==> config.mk <==
export PLATFORM = asap7
export DESIGN_NAME = dff_delay_line_flat
export DESIGN_NICKNAME = d
export VERILOG_FILES = /design/src/rtl/dff_pkg.sv /design/src/rtl/dff_delay_line_if.sv /design/src/rtl/dff_stage.sv /design/src/rtl/dff_delay_line.sv /design/src/flat_wrapper.sv
export SDC_FILE = /design/constraint.sdc
export NUM_CORES = 1
export LEC_CHECK = 0
export BUFFER_PORTS_ARGS = -buffer_cell BUFx4_ASAP7_75t_R
export CAP_MARGIN = 15
export CORE_UTILIZATION = 40
export CORNER = TC
export CTS_CLUSTER_DIAMETER = 40
export DETAILED_ROUTE_END_ITERATION = 16
export PLACE_DENSITY = 0.63
export SLEW_MARGIN = 20
export SYNTH_ARGS = -nofsm -noshare
export SYNTH_HDL_FRONTEND = slang
export SYNTH_SLANG_ARGS = --single-unit
==> constraint.sdc <==
# times in ps, capacitances in fF
create_clock -name clk -period 640 [get_ports clk]
set_input_delay 160 -clock clk [delete_from_list [all_inputs] [get_ports clk]]
set_output_delay 160 -clock clk [all_outputs]
set_load 1 [all_outputs]
==> src/rtl/dff_pkg.sv <==
// Shared definitions for the programmable DFF delay line: default sizes,
// a clog2 helper and the per-edge action priority (reset > clear > en > hold).
package dff_pkg;

   localparam int unsigned DFF_WIDTH_DEFAULT = 8;
   localparam int unsigned DFF_DEPTH_DEFAULT = 8;

   // Per-edge stage action, ordered by priority.
   typedef enum logic [1:0] {
      ACT_HOLD  = 2'd0,
      ACT_SHIFT = 2'd1,
      ACT_CLEAR = 2'd2,
      ACT_RESET = 2'd3
   } dff_action_e;

   function automatic int unsigned clog2(input int unsigned n);
      int unsigned r;
      int unsigned v;
      r = 0;
      v = (n > 0) ? n - 1 : 0;
      while (v > 0) begin
         r = r + 1;
         v = v >> 1;
      end
      return r;
   endfunction

   function automatic dff_action_e dff_action(input logic reset, input logic clear,
                                              input logic en);
      if (reset)      return ACT_RESET;
      else if (clear) return ACT_CLEAR;
      else if (en)    return ACT_SHIFT;
      else            return ACT_HOLD;
   endfunction

endpackage

==> src/rtl/dff_delay_line_if.sv <==
// Control, data and status bundle of the delay line; master drives, slave is the line.
interface dff_delay_line_if
   import dff_pkg::*;
#(
   parameter int unsigned WIDTH = DFF_WIDTH_DEFAULT,
   parameter int unsigned SEL_W = clog2(DFF_DEPTH_DEFAULT)
);
   logic             en;
   logic             clear;
   logic [SEL_W-1:0] delay_sel;
   logic [WIDTH-1:0] d;
   logic             valid_in;
   logic [WIDTH-1:0] q;
   logic             valid_out;
   logic             busy;

   modport master (
      output en, clear, delay_sel, d, valid_in,
      input  q, valid_out, busy
   );

   modport slave (
      input  en, clear, delay_sel, d, valid_in,
      output q, valid_out, busy
   );
endinterface

==> src/rtl/dff_stage.sv <==
// One delay-line stage: a {valid, data} register with sync reset, clear and enable.
module dff_stage
   import dff_pkg::*;
#(
   parameter int unsigned      WIDTH     = DFF_WIDTH_DEFAULT,
   parameter logic [WIDTH-1:0] RESET_VAL = '0
) (
   input  logic             clk,
   input  logic             reset,
   input  logic             clear,
   input  logic             en,
   input  logic [WIDTH-1:0] d_in,
   input  logic             valid_in,
   output logic [WIDTH-1:0] d_out,
   output logic             valid_out
);
   localparam int unsigned      REG_W   = WIDTH + 1;
   localparam logic [REG_W-1:0] CLR_VAL = {1'b0, RESET_VAL};

   dff_action_e      action_c;
   logic [REG_W-1:0] stage_d;
   logic [REG_W-1:0] stage_q;

   // Next-state: flush wins over shift, otherwise hold.
   always_comb begin
      stage_d  = stage_q;
      action_c = dff_action(reset, clear, en);
      unique case (action_c)
         ACT_RESET, ACT_CLEAR: stage_d = CLR_VAL;
         ACT_SHIFT:            stage_d = {valid_in, d_in};
         default:              stage_d = stage_q;
      endcase
   end

   always_ff @(posedge clk) begin
      if (reset) stage_q <= CLR_VAL;
      else       stage_q <= stage_d;
   end

   assign d_out     = stage_q[WIDTH-1:0];
   assign valid_out = stage_q[WIDTH];

endmodule

==> src/rtl/dff_delay_line.sv <==
// Programmable 1..DEPTH cycle delay line with stall, flush and a run-time selectable tap.
module dff_delay_line
   import dff_pkg::*;
#(
   parameter int unsigned      WIDTH     = DFF_WIDTH_DEFAULT,
   parameter int unsigned      DEPTH     = DFF_DEPTH_DEFAULT,
   parameter logic [WIDTH-1:0] RESET_VAL = '0,
   parameter int unsigned      SEL_W     = clog2(DEPTH)
) (
   input logic              clk,
   input logic              reset,
   dff_delay_line_if.slave  bus
);
   logic [WIDTH-1:0] stage_data [DEPTH];
   logic [DEPTH-1:0] stage_valid;

   for (genvar i = 0; i < DEPTH; i++) begin : g_stage
      if (i == 0) begin : g_head
         dff_stage #(.WIDTH(WIDTH), .RESET_VAL(RESET_VAL)) u_stage (
            .clk       (clk),
            .reset     (reset),
            .clear     (bus.clear),
            .en        (bus.en),
            .d_in      (bus.d),
            .valid_in  (bus.valid_in),
            .d_out     (stage_data[i]),
            .valid_out (stage_valid[i])
         );
      end else begin : g_body
         dff_stage #(.WIDTH(WIDTH), .RESET_VAL(RESET_VAL)) u_stage (
            .clk       (clk),
            .reset     (reset),
            .clear     (bus.clear),
            .en        (bus.en),
            .d_in      (stage_data[i-1]),
            .valid_in  (stage_valid[i-1]),
            .d_out     (stage_data[i]),
            .valid_out (stage_valid[i])
         );
      end
   end

   logic [SEL_W-1:0] tap_c;
   logic [WIDTH-1:0] q_c;
   logic             valid_out_c;

   // Selects beyond the last stage (non-power-of-2 DEPTH) clamp to the last stage.
   always_comb begin
      tap_c = bus.delay_sel;
      if (32'(bus.delay_sel) >= DEPTH) tap_c = SEL_W'(DEPTH - 1);
   end

   // Compare-based mux so no index can ever fall outside the stage array.
   always_comb begin
      q_c         = stage_data[0];
      valid_out_c = stage_valid[0];
      for (int unsigned i = 0; i < DEPTH; i++) begin
         if (tap_c == SEL_W'(i)) begin
            q_c         = stage_data[i];
            valid_out_c = stage_valid[i];
         end
      end
   end

   assign bus.q         = q_c;
   assign bus.valid_out = valid_out_c;
   assign bus.busy      = |stage_valid;

endmodule

==> src/flat_wrapper.sv <==
// flat-port wrapper written by rule: the top's interface ports become plain ports
module dff_delay_line_flat import dff_pkg::*;
#(
   parameter int unsigned      WIDTH     = DFF_WIDTH_DEFAULT,
   parameter int unsigned      DEPTH     = DFF_DEPTH_DEFAULT,
   parameter logic [WIDTH-1:0] RESET_VAL = '0,
   parameter int unsigned      SEL_W     = clog2(DEPTH)
)
  (clk, reset, bus_en, bus_clear, bus_delay_sel, bus_d, bus_valid_in, bus_q, bus_valid_out, bus_busy);
  dff_delay_line_if #(.WIDTH(WIDTH), .SEL_W(SEL_W)) bus_i ();
  input logic clk;
  input logic reset;
  input wire logic [$bits(bus_i.en)-1:0] bus_en;
  input wire logic [$bits(bus_i.clear)-1:0] bus_clear;
  input wire logic [$bits(bus_i.delay_sel)-1:0] bus_delay_sel;
  input wire logic [$bits(bus_i.d)-1:0] bus_d;
  input wire logic [$bits(bus_i.valid_in)-1:0] bus_valid_in;
  output wire logic [$bits(bus_i.q)-1:0] bus_q;
  output wire logic [$bits(bus_i.valid_out)-1:0] bus_valid_out;
  output wire logic [$bits(bus_i.busy)-1:0] bus_busy;
  assign bus_i.en = bus_en;
  assign bus_i.clear = bus_clear;
  assign bus_i.delay_sel = bus_delay_sel;
  assign bus_i.d = bus_d;
  assign bus_i.valid_in = bus_valid_in;
  assign bus_q = bus_i.q;
  assign bus_valid_out = bus_i.valid_out;
  assign bus_busy = bus_i.busy;
  dff_delay_line #(.WIDTH(WIDTH), .DEPTH(DEPTH), .RESET_VAL(RESET_VAL), .SEL_W(SEL_W)) u_core (.clk(clk), .reset(reset), .bus(bus_i));
endmodule
==> impl_metrics.py, run 1 <==
metrics = {
    "status": {
        "status": "complete, no violations",
    },
    "yosys": {
        "ys_seq_area_share_pct": 40.0,
        "synth_area_leaders": "DFFHQNx1 (40%), OA211x2 (16%), NAND2x1 (14%), INVx1 (7.1%), OA21x2 (5.3%)",
        "synth_area_um2": 52.5,
        "syn_inst": 412,
        "ys_async_sr_fraction_pct": 0,
        "synth-main-ff-cell": "DFFHQNx1",
        "syn_nets": 428,
        "syn_avg_cell_area_um2": 0.127,
        "synth_top_area_cell": "DFFHQNx1",
        "netlist.area_leader.share_pct": 40.0,
        "synth.most_common_cell": "INVx1",
        "yosys-top-cells-count": "INVx1 (85), NAND2x1 (81), DFFHQNx1 (72), OA211x2 (72), OA21x2 (27)",
        "ys_warn_count": 1,
        "synth_cell_types": 20,
        "synth-seq-cells": 72,
    },
    "placement": {
        "gp_congestion": 0.525,
        "portBuffers": 25,
        "dpl_worst_slack_ps": 98.2,
        "dp_hpwl_um": 554,
    },
    "power_and_ir_drop": {
        "p_leak_nw": 47.2,
        "power.switching_w": 0.0000718,
        "p_int_w": 0.000219,
        "vdd_ir_drop_max_mv": 1.34,
        "clockPowerShare_pct": 37.2,
        "combPwrFrac_pct": 14.1,
        "switching_share_pct": 24.7,
        "power.density_nw_per_um2": 5110,
        "seq_power_share_pct": 48.6,
    },
    "timing": {
        "finalHoldViolCount": 0,
        "rsz0062_at_grt": "false",
        "setup_slack_ps": 97.5,
        "fmaxAchievable_mhz": 1840,
        "relSlewSlack_pct": 37.0,
        "post-route-min-period_ps": 542,
        "setup_tns_ps": 0,
        "fin_worst_skew_ps": 4.00,
        "worst-slew-pin-transition_ps": 202,
        "drv_slew": 0,
        "setup_viol": 0,
        "post-route-period-util_pct": 84.8,
    },
    "route": {
        "viasPerCell": 6.42,
        "vias": 3262,
        "wire_per_inst_um": 1.67,
        "drc": 0,
        "drtIter0Drc": 105,
        "ant_nets": 0,
        "wl_um": 848,
        "drt-pass1-iter-count": 4,
    },
    "floorplanning": {
        "core_area_um2": 129,
        "die_h_um": 13.5,
        "die_w_um": 13.5,
        "rows": 42,
        "die_area_um2": 181,
        "start_util_pct": 40.6,
        "io_pins": 26,
    },
    "worst_hold_path": {
        "min_path_cells": 2,
        "hold_class": "register to register",
    },
    "grt": {
        "grt_pass1_wl_um": 1440,
        "overflow": 0,
        "grt_max_degree": 82,
        "track_usage_pct": 6.16,
        "grt_pass1_vias": 3143,
    },
    "setup_path": {
        "cp.arrival_ps": 382,
        "cp_max_fo": 31,
        "r2r_cells": 2,
        "critical_path_class": "input port to output port",
        "endpoint_kind": "output port",
        "worstSetupStartpointType": "input port",
        "critPathRequiredTime_ps": 480,
    },
    "cells_and_area": {
        "drive_above_1_share_pct": 38.4,
        "antenna_cells": 0,
        "fillers": 637,
        "nNetsFinal": 435,
        "multi_input_area_um2": 24.7,
        "seqCellArea_um2": 21.0,
        "areaGrowthSynthToFinish_pct": 8.45,
    },
    "run": {
        "drv_cap": 0,
    },
    "clock_network": {
        "insertion_delay_ps": 63,
        "cts_root_buf": "BUFx4",
        "clock_sinks": 72,
        "h-tree-depth": 3,
        "clockBufferDepth": 2,
        "cts_setup_buffers": 0,
        "holdBufCountCts": 0,
        "numCtsBuffers": 9,
        "cts_resized": 0,
        "clk_pin_slew_ps": 24,
        "cts_tree": "built",
    },
}
## cell type report
cell class | count | share of cell area [%]
multi-input combinational | 223 | 43.5
sequential | 72 | 36.9
inverter | 85 | 6.53
timing repair buffer | 28 | 5.05
tap | 84 | 4.30
clock buffer | 14 | 3.43
clock inverter | 2 | 0.307
## state kept, by name, indices dropped and copies added (netlist names)
name and cells:
u_core.g_stage.g_body.u_stage.stage_q 63, u_core.g_stage.g_head.u_stage.stage_q 9
## cell families after synthesis
| kind of cell | share of synthesized area [%] |
|---|---|
| and+or+nand+nor | 14.9 |
| buffers and inverters | 12.8 |
| DFF | 40.0 |
| AOI/OAI and AO/OA | 32.3 |
## per-layer routing
metal | vias up | share of wire, % | routed length [µm] | GRT usage [%]
M7 | - | 0 | 0 | 0
M6 | 0 | 0 | 0 | 0
M5 | 0 | 1.9 | 16 | 1.65
M4 | 19 | 6.7 | 57 | 2.49
M3 | 105 | 45 | 380 | 11.1
M2 | 1743 | 46 | 393 | 14.9
M1 | 1395 | - | - | -
## critical path: stages
cell	delay (ps)
BUFx4	42
NOR2x1	53
OA21x2	39
OA31x2	24
OA222x2	31
BUFx4	26
## stage by stage
step | power [W] | util (%) | instances | hold slack, ps | instance area, µm²
finish | 0.000291 | 44.0 | 508 | 76.6 | 56.9
global route | 0.000299 | 44.0 | 508 | 78.4 | 56.9
CTS | 0.000293 | 44.0 | 508 | 77.0 | 56.9
detailed placement | 0.000188 | 42.4 | 492 | 76.7 | 54.8
global placement | 0.000188 | 42.4 | 492 | 76.1 | 54.8
floorplan | 0.000181 | - | 412 | 74.5 | 52.5
## layout by cell type, fill, tap and decap left out
| master | instances |
|---|---|
| AND4x1 | 1 |
| AOI21x1 | 9 |
| BUFx4 | 34 |
| OA211x2 | 72 |
| BUFx24 | 1 |
| OR3x2 | 1 |
| NOR2x1 | 2 |
| OR3x1 | 1 |
| INVx3 | 1 |
| OA31x2 | 9 |
| INVx5 | 1 |
| OA21x2 | 27 |
| BUFx4f | 1 |
| BUFx3 | 2 |
| INVx1 | 85 |
| BUFx6f | 1 |
| AND5x1 | 1 |
| OA222x2 | 9 |
| BUFx2 | 1 |
| AO22x1 | 9 |
| NAND2x1 | 81 |
| DFFHQNx1 | 72 |
| BUFx10 | 2 |
| AND2x4 | 1 |
## path summary, 6_finish.rpt
kind	startpoint	end	slack [ps]
max	bus_delay_sel[0]	bus_q[6]	98
min	u_core.g_stage[7].g_body.u_stage.stage_q[2]	u_core.g_stage[7].g_body.u_stage.stage_q[2]	77
max reg2reg	u_core.g_stage[3].g_body.u_stage.stage_q[8]	u_core.g_stage[4].g_body.u_stage.stage_q[8]	511
min reg2reg	u_core.g_stage[7].g_body.u_stage.stage_q[2]	u_core.g_stage[7].g_body.u_stage.stage_q[2]	77
## power groups by stage
stage	combinational, W	sequential (W)	clock [W]
after floorplan	0.0000348	0.000147	0
after global placement	0.0000410	0.000147	0
after detailed placement	0.0000413	0.000147	0
after CTS	0.0000414	0.000141	0.000110
after global routing	0.0000437	0.000142	0.000114
final	0.0000411	0.000141	0.000108
Power figures use the tool's default switching activity.
==> run 2: changes to the inputs <==
PLACE_DENSITY = 0.65   (was 0.63)
clock period = 463 ps   (was 640 ps; I/O delays follow)
==> run 2 against run 1 <==
Effect of this change: routed wire length is 0.47% lower; hold slack worse by 0.12 ps; global-route usage is 0.14 points lower; largest power group unchanged.
==> impl_metrics.py, run 2 (synthesis results as in run 1) <==
metrics = {
    "timing": {
        "post-route-period-util_pct": 93.4,
        "setup_slack_ps": 30.5,
        "worst-slew-pin-transition_ps": 148,
        "fmaxAchievable_mhz": 2310,
        "post-route-min-period_ps": 432,
        "setup_viol": 0,
        "rsz0062_at_grt": "false",
        "relSlewSlack_pct": 53.7,
        "hold_slack_ps": 76.5,
        "drv_slew": 0,
        "finalHoldViolCount": 0,
        "fin_worst_skew_ps": 3.56,
        "setup_tns_ps": 0,
    },
    "route": {
        "ant_nets": 0,
        "drc": 0,
        "drt-pass1-iter-count": 3,
        "drtIter0Drc": 117,
        "vias": 3336,
        "wire_per_inst_um": 1.65,
        "viasPerCell": 6.53,
        "wl_um": 844,
    },
    "power_and_ir_drop": {
        "p_leak_nw": 47.5,
        "vdd_ir_drop_max_mv": 2.12,
        "power.density_nw_per_um2": 6940,
    },
    "setup_path": {
        "critPathRequiredTime_ps": 347,
        "worstPathCellList": "BUFx4 > NOR2x1 > OA21x2 > OA31x2 > OA222x2 > BUFx4",
        "critPathTopFamily": "compound AO/OA/AOI/OAI gates",
        "crit_buf_inv": 2,
        "endpoint_kind": "output port",
        "cp_max_fo": 21,
        "critical_path.most_common_cell": "BUFx4",
        "critical_path_class": "input port to output port",
        "cpPeakStageDelay_ps": 44,
        "crit_slowest_cell": "NOR2x1",
        "cp.arrival_ps": 317,
        "worstSetupStartpointType": "input port",
    },
    "clock_network": {
        "cts_setup_buffers": 0,
        "h-tree-depth": 3,
        "clk_pin_slew_ps": 23,
        "cts_root_buf": "BUFx4",
        "insertion_delay_ps": 62,
        "cts_tree": "built",
        "clock_sinks": 72,
        "clockBufferDepth": 2,
        "holdBufCountCts": 0,
        "numCtsBuffers": 9,
        "cts_resized": 0,
    },
    "cells_and_area": {
        "fillers": 609,
        "layout_common_cells": "INVx1 (85), NAND2x1 (81), OA211x2 (72), DFFHQNx1 (72), BUFx4 (34)",
        "reg.largest.list": "u_core.g_stage.g_body.u_stage.stage_q x63, u_core.g_stage.g_head.u_stage.stage_q x9",
        "antenna_cells": 0,
        "areaGrowthSynthToFinish_pct": 9.03,
        "nNetsFinal": 438,
        "largest_reg_flops": 63,
        "drive_above_1_share_pct": 38.9,
        "largest_register": "u_core.g_stage.g_body.u_stage.stage_q",
        "final_common_cell": "INVx1",
        "fin_util_pct": 44.3,
    },
    "grt": {
        "grt_pass1_vias": 3039,
        "busiest_layer": "M2",
        "track_usage_pct": 6.02,
        "grt_pass1_wl_um": 1410,
        "gr-usage-m3_pct": 10.0,
        "grt_max_degree": 73,
        "m4_usage_pct": 2.49,
        "overflow": 0,
        "m2_usage_pct": 15.7,
    },
    "worst_hold_path": {
        "hold_class": "register to register",
    },
    "floorplanning": {
        "die_area_um2": 181,
        "core_area_um2": 129,
        "die_h_um": 13.5,
        "rows": 42,
        "start_util_pct": 40.6,
        "die_w_um": 13.5,
        "io_pins": 26,
    },
    "placement": {
        "portBuffers": 25,
        "dpl_worst_slack_ps": 30.3,
        "gp_congestion": 0.505,
        "dp_hpwl_um": 569,
    },
    "status": {
        "status": "complete, no violations",
    },
    "run": {
        "drv_cap": 0,
    },
}
-- run 2: stage by stage --
stage	std cells	instance area [µm²]	power [W]
6_report	511	57.2	0.000397
4_1_cts	511	57.2	0.000400
2_1_floorplan	412	52.5	0.000251
3_5_place_dp	495	55.2	0.000261
5_1_grt	511	57.2	0.000408
3_3_place_gp	495	55.2	0.000260
-- run 2: path summary, 6_finish.rpt --
| kind | from | to | slack, ps | depth (start not counted) |
|---|---|---|---|---|
| worst max-delay path | bus_delay_sel[1] | bus_q[7] | 31 | 6 |
| worst min-delay path | u_core.g_stage[7].g_body.u_stage.stage_q[7] | u_core.g_stage[7].g_body.u_stage.stage_q[7] | 77 | 2 |
| worst max register to register | u_core.g_stage[3].g_body.u_stage.stage_q[8] | u_core.g_stage[4].g_body.u_stage.stage_q[8] | 336 | 2 |
| worst min register to register | u_core.g_stage[7].g_body.u_stage.stage_q[7] | u_core.g_stage[7].g_body.u_stage.stage_q[7] | 77 | 2 |
-- run 2: metal layers --
| metal | wire (µm) | up-vias |
|---|---|---|
| M3 | 358 | 103 |
| M1 | - | 1401 |
| M4 | 54 | 15 |
| M6 | 0 | 0 |
| M2 | 418 | 1817 |
| M7 | 0 | - |
| M5 | 12 | 0 |
-- run 2: power by group --
| part | internal [W] | switching (W) |
|---|---|---|
| clock network | 0.0000813 | 0.0000634 |
| registers | 0.000191 | 0.00000489 |
| logic | 0.0000298 | 0.0000274 |
-- run 2: cell type report --
cell class	instances	area, µm²	area share [%]
sequential	72	21.0	36.7
clock buffer	16	2.06	3.59
timing repair buffer	31	3.25	5.68
multi-input combinational	223	24.7	43.2
tap	84	2.45	4.28
inverter	85	3.72	6.50
-- run 2: tightest hold or removal path, cell delays in order, from the launching register on --
cell and delay [ps]:
DFFHQNx1 51, INVx1 10, OA211x2 31
==> run 3: changes to the inputs <==
CELL_PAD_IN_SITES_DETAIL_PLACEMENT = 0   (was default)
CELL_PAD_IN_SITES_GLOBAL_PLACEMENT = 2   (was default)
CORE_UTILIZATION = 36   (was 40)
PLACE_DENSITY = 0.81   (was 0.65)
==> run 3 against run 2 <==
Effect of this change: routed wire length rose by 4.0%; flip-flop and latch count did not move; core utilization fell by 4.4 points; design area fell by 0.38%; sequential power barely moved; non-clock buffer count did not move; worst setup slack got worse by 0.22 ps; sequential share of layout area rose by 0.14 points; maximum frequency barely moved; hold slack got worse by 0.41 ps; register-to-register slack got worse by 7 ps; largest cell class unchanged.
==> impl_metrics.py, run 3 (synthesis results as in run 1) <==
metrics = {
    "timing": {
        "fmaxAchievable_mhz": 2310,
        "fin_worst_skew_ps": 4.00,
        "hold_slack_ps": 76.1,
        "setup_tns_ps": 0,
        "worst-slew-pin-transition_ps": 141,
        "post-route-min-period_ps": 433,
        "post-route-period-util_pct": 93.4,
        "rsz0062_at_grt": "false",
        "setup_viol": 0,
        "finalHoldViolCount": 0,
        "setup_slack_ps": 30.3,
        "relSlewSlack_pct": 55.9,
        "drv_slew": 0,
    },
    "setup_path": {
        "endpoint_kind": "output port",
        "r2r-end": "u_core.g_stage[4].g_body.u_stage.stage_q[8]",
        "cp.arrival_ps": 317,
        "r2r-start": "u_core.g_stage[3].g_body.u_stage.stage_q[8]",
        "worstSetupStartpointType": "input port",
        "r2r_cells": 2,
        "critPathRequiredTime_ps": 347,
        "cp_max_fo": 21,
        "critical_path_class": "input port to output port",
        "r2r_setup_slack_ps": 329,
    },
    "power_and_ir_drop": {
        "power.density_nw_per_um2": 6700,
        "switching_share_pct": 25.1,
        "clockPowerShare_pct": 33.8,
        "vdd_ir_drop_max_mv": 1.40,
        "seq_power_share_pct": 51.2,
        "p_int_w": 0.000286,
        "p_leak_nw": 47.0,
        "combPwrFrac_pct": 15.0,
        "power.switching_w": 0.0000960,
    },
    "route": {
        "wl_um": 878,
        "wire_per_inst_um": 1.70,
        "viasPerCell": 6.48,
        "ant_nets": 0,
        "drc": 0,
        "vias": 3336,
        "drt-pass1-iter-count": 4,
        "drtIter0Drc": 126,
    },
    "cells_and_area": {
        "final_common_cell": "INVx1",
        "layout_common_cells": "INVx1 (85), NAND2x1 (81), OA211x2 (72), DFFHQNx1 (72), BUFx4 (34)",
        "areaGrowthSynthToFinish_pct": 8.61,
        "largest_reg_flops": 63,
        "nNetsFinal": 438,
        "drive_above_1_share_pct": 38.9,
        "fin_util_pct": 39.8,
        "fillers": 716,
        "final_area_um2": 57.0,
        "largest_register": "u_core.g_stage.g_body.u_stage.stage_q",
        "antenna_cells": 0,
        "reg.largest.list": "u_core.g_stage.g_body.u_stage.stage_q x63, u_core.g_stage.g_head.u_stage.stage_q x9",
    },
    "grt": {
        "grt_pass1_vias": 3049,
        "grt_pass1_wl_um": 1430,
        "overflow": 0,
        "track_usage_pct": 5.76,
        "grt_max_degree": 73,
    },
    "worst_hold_path": {
        "holdPathEnd": "u_core.g_stage[7].g_body.u_stage.stage_q[7]",
        "min_path_cells": 2,
        "worstHoldStart": "u_core.g_stage[7].g_body.u_stage.stage_q[7]",
        "hold_class": "register to register",
    },
    "placement": {
        "placed_cell_area_um2": 55.2,
        "portBuffers": 25,
        "gp_congestion": 0.508,
        "dp_hpwl_um": 582,
        "dpl_worst_slack_ps": 28.8,
    },
    "status": {
        "status": "complete, no violations",
    },
    "clock_network": {
        "insertion_delay_ps": 63,
        "clk_pin_slew_ps": 23,
        "numCtsBuffers": 9,
        "clock_sinks": 72,
        "h-tree-depth": 3,
        "cts_resized": 0,
        "holdBufCountCts": 0,
        "cts_root_buf": "BUFx4",
        "cts_tree": "built",
        "cts_setup_buffers": 0,
        "clockBufferDepth": 2,
    },
    "floorplanning": {
        "io_pins": 26,
        "die_w_um": 14.1,
        "core_area_um2": 143,
        "die_h_um": 14.1,
        "rows": 44,
        "start_util_pct": 36.7,
        "die_area_um2": 198,
    },
    "run": {
        "drv_cap": 0,
    },
}
[run 3: final cells by class]
cell class	instances	area (µm²)	area share [%]
clock buffers	15	1.71	2.99
clock inverters	1	0.0729	0.128
inverters	85	3.72	6.52
multi-input cells	223	24.7	43.4
flip-flops and latches	72	21.0	36.8
well taps	88	2.57	4.50
repair buffers	31	3.19	5.60
[run 3: through the flow]
| stage | total power, W | std cells |
|---|---|---|
| 2_1_floorplan | 0.000251 | 412 |
| 3_3_place_gp | 0.000260 | 499 |
| 3_5_place_dp | 0.000261 | 499 |
| 4_1_cts | 0.000385 | 515 |
| 5_1_grt | 0.000394 | 515 |
| 6_report | 0.000382 | 515 |
[run 3: layer usage]
layer | global-route usage (%) | vias up | routed length (µm)
M2 | 14.0 | 1790 | 419
M1 | - | 1401 | -
M3 | 9.92 | 120 | 380
M5 | 2.47 | 0 | 24
M4 | 2.02 | 25 | 54
M6 | 0 | 0 | 0
M7 | 0 | - | 0
[run 3: power by group through the flow]
stage                      logic, W  registers (W)  clock network (W)
after global routing      0.0000609       0.000196           0.000137
final                     0.0000572       0.000195           0.000129
after floorplan           0.0000482       0.000203                  0
after detailed placement  0.0000577       0.000203                  0
after global placement    0.0000574       0.000203                  0
after CTS                 0.0000578       0.000195           0.000132
[run 3: how the worst max path moves through the flow]
stage	from	to	slack [ps]	depth (start not counted)
detailed placement	bus_delay_sel[1]	bus_q[6]	29	6
global placement	bus_delay_sel[1]	bus_q[6]	27	6
floorplan	bus_delay_sel[2]	bus_q[4]	109	5
finish	bus_delay_sel[1]	bus_q[6]	30	6
CTS	bus_delay_sel[1]	bus_q[6]	29	6
global route	bus_delay_sel[1]	bus_q[6]	21	6
[run 3: critical path, stage by stage]
cell and delay [ps]:
BUFx4 36, NOR2x1 43, OA21x2 34, OA31x2 26, OA222x2 34, BUFx4 24
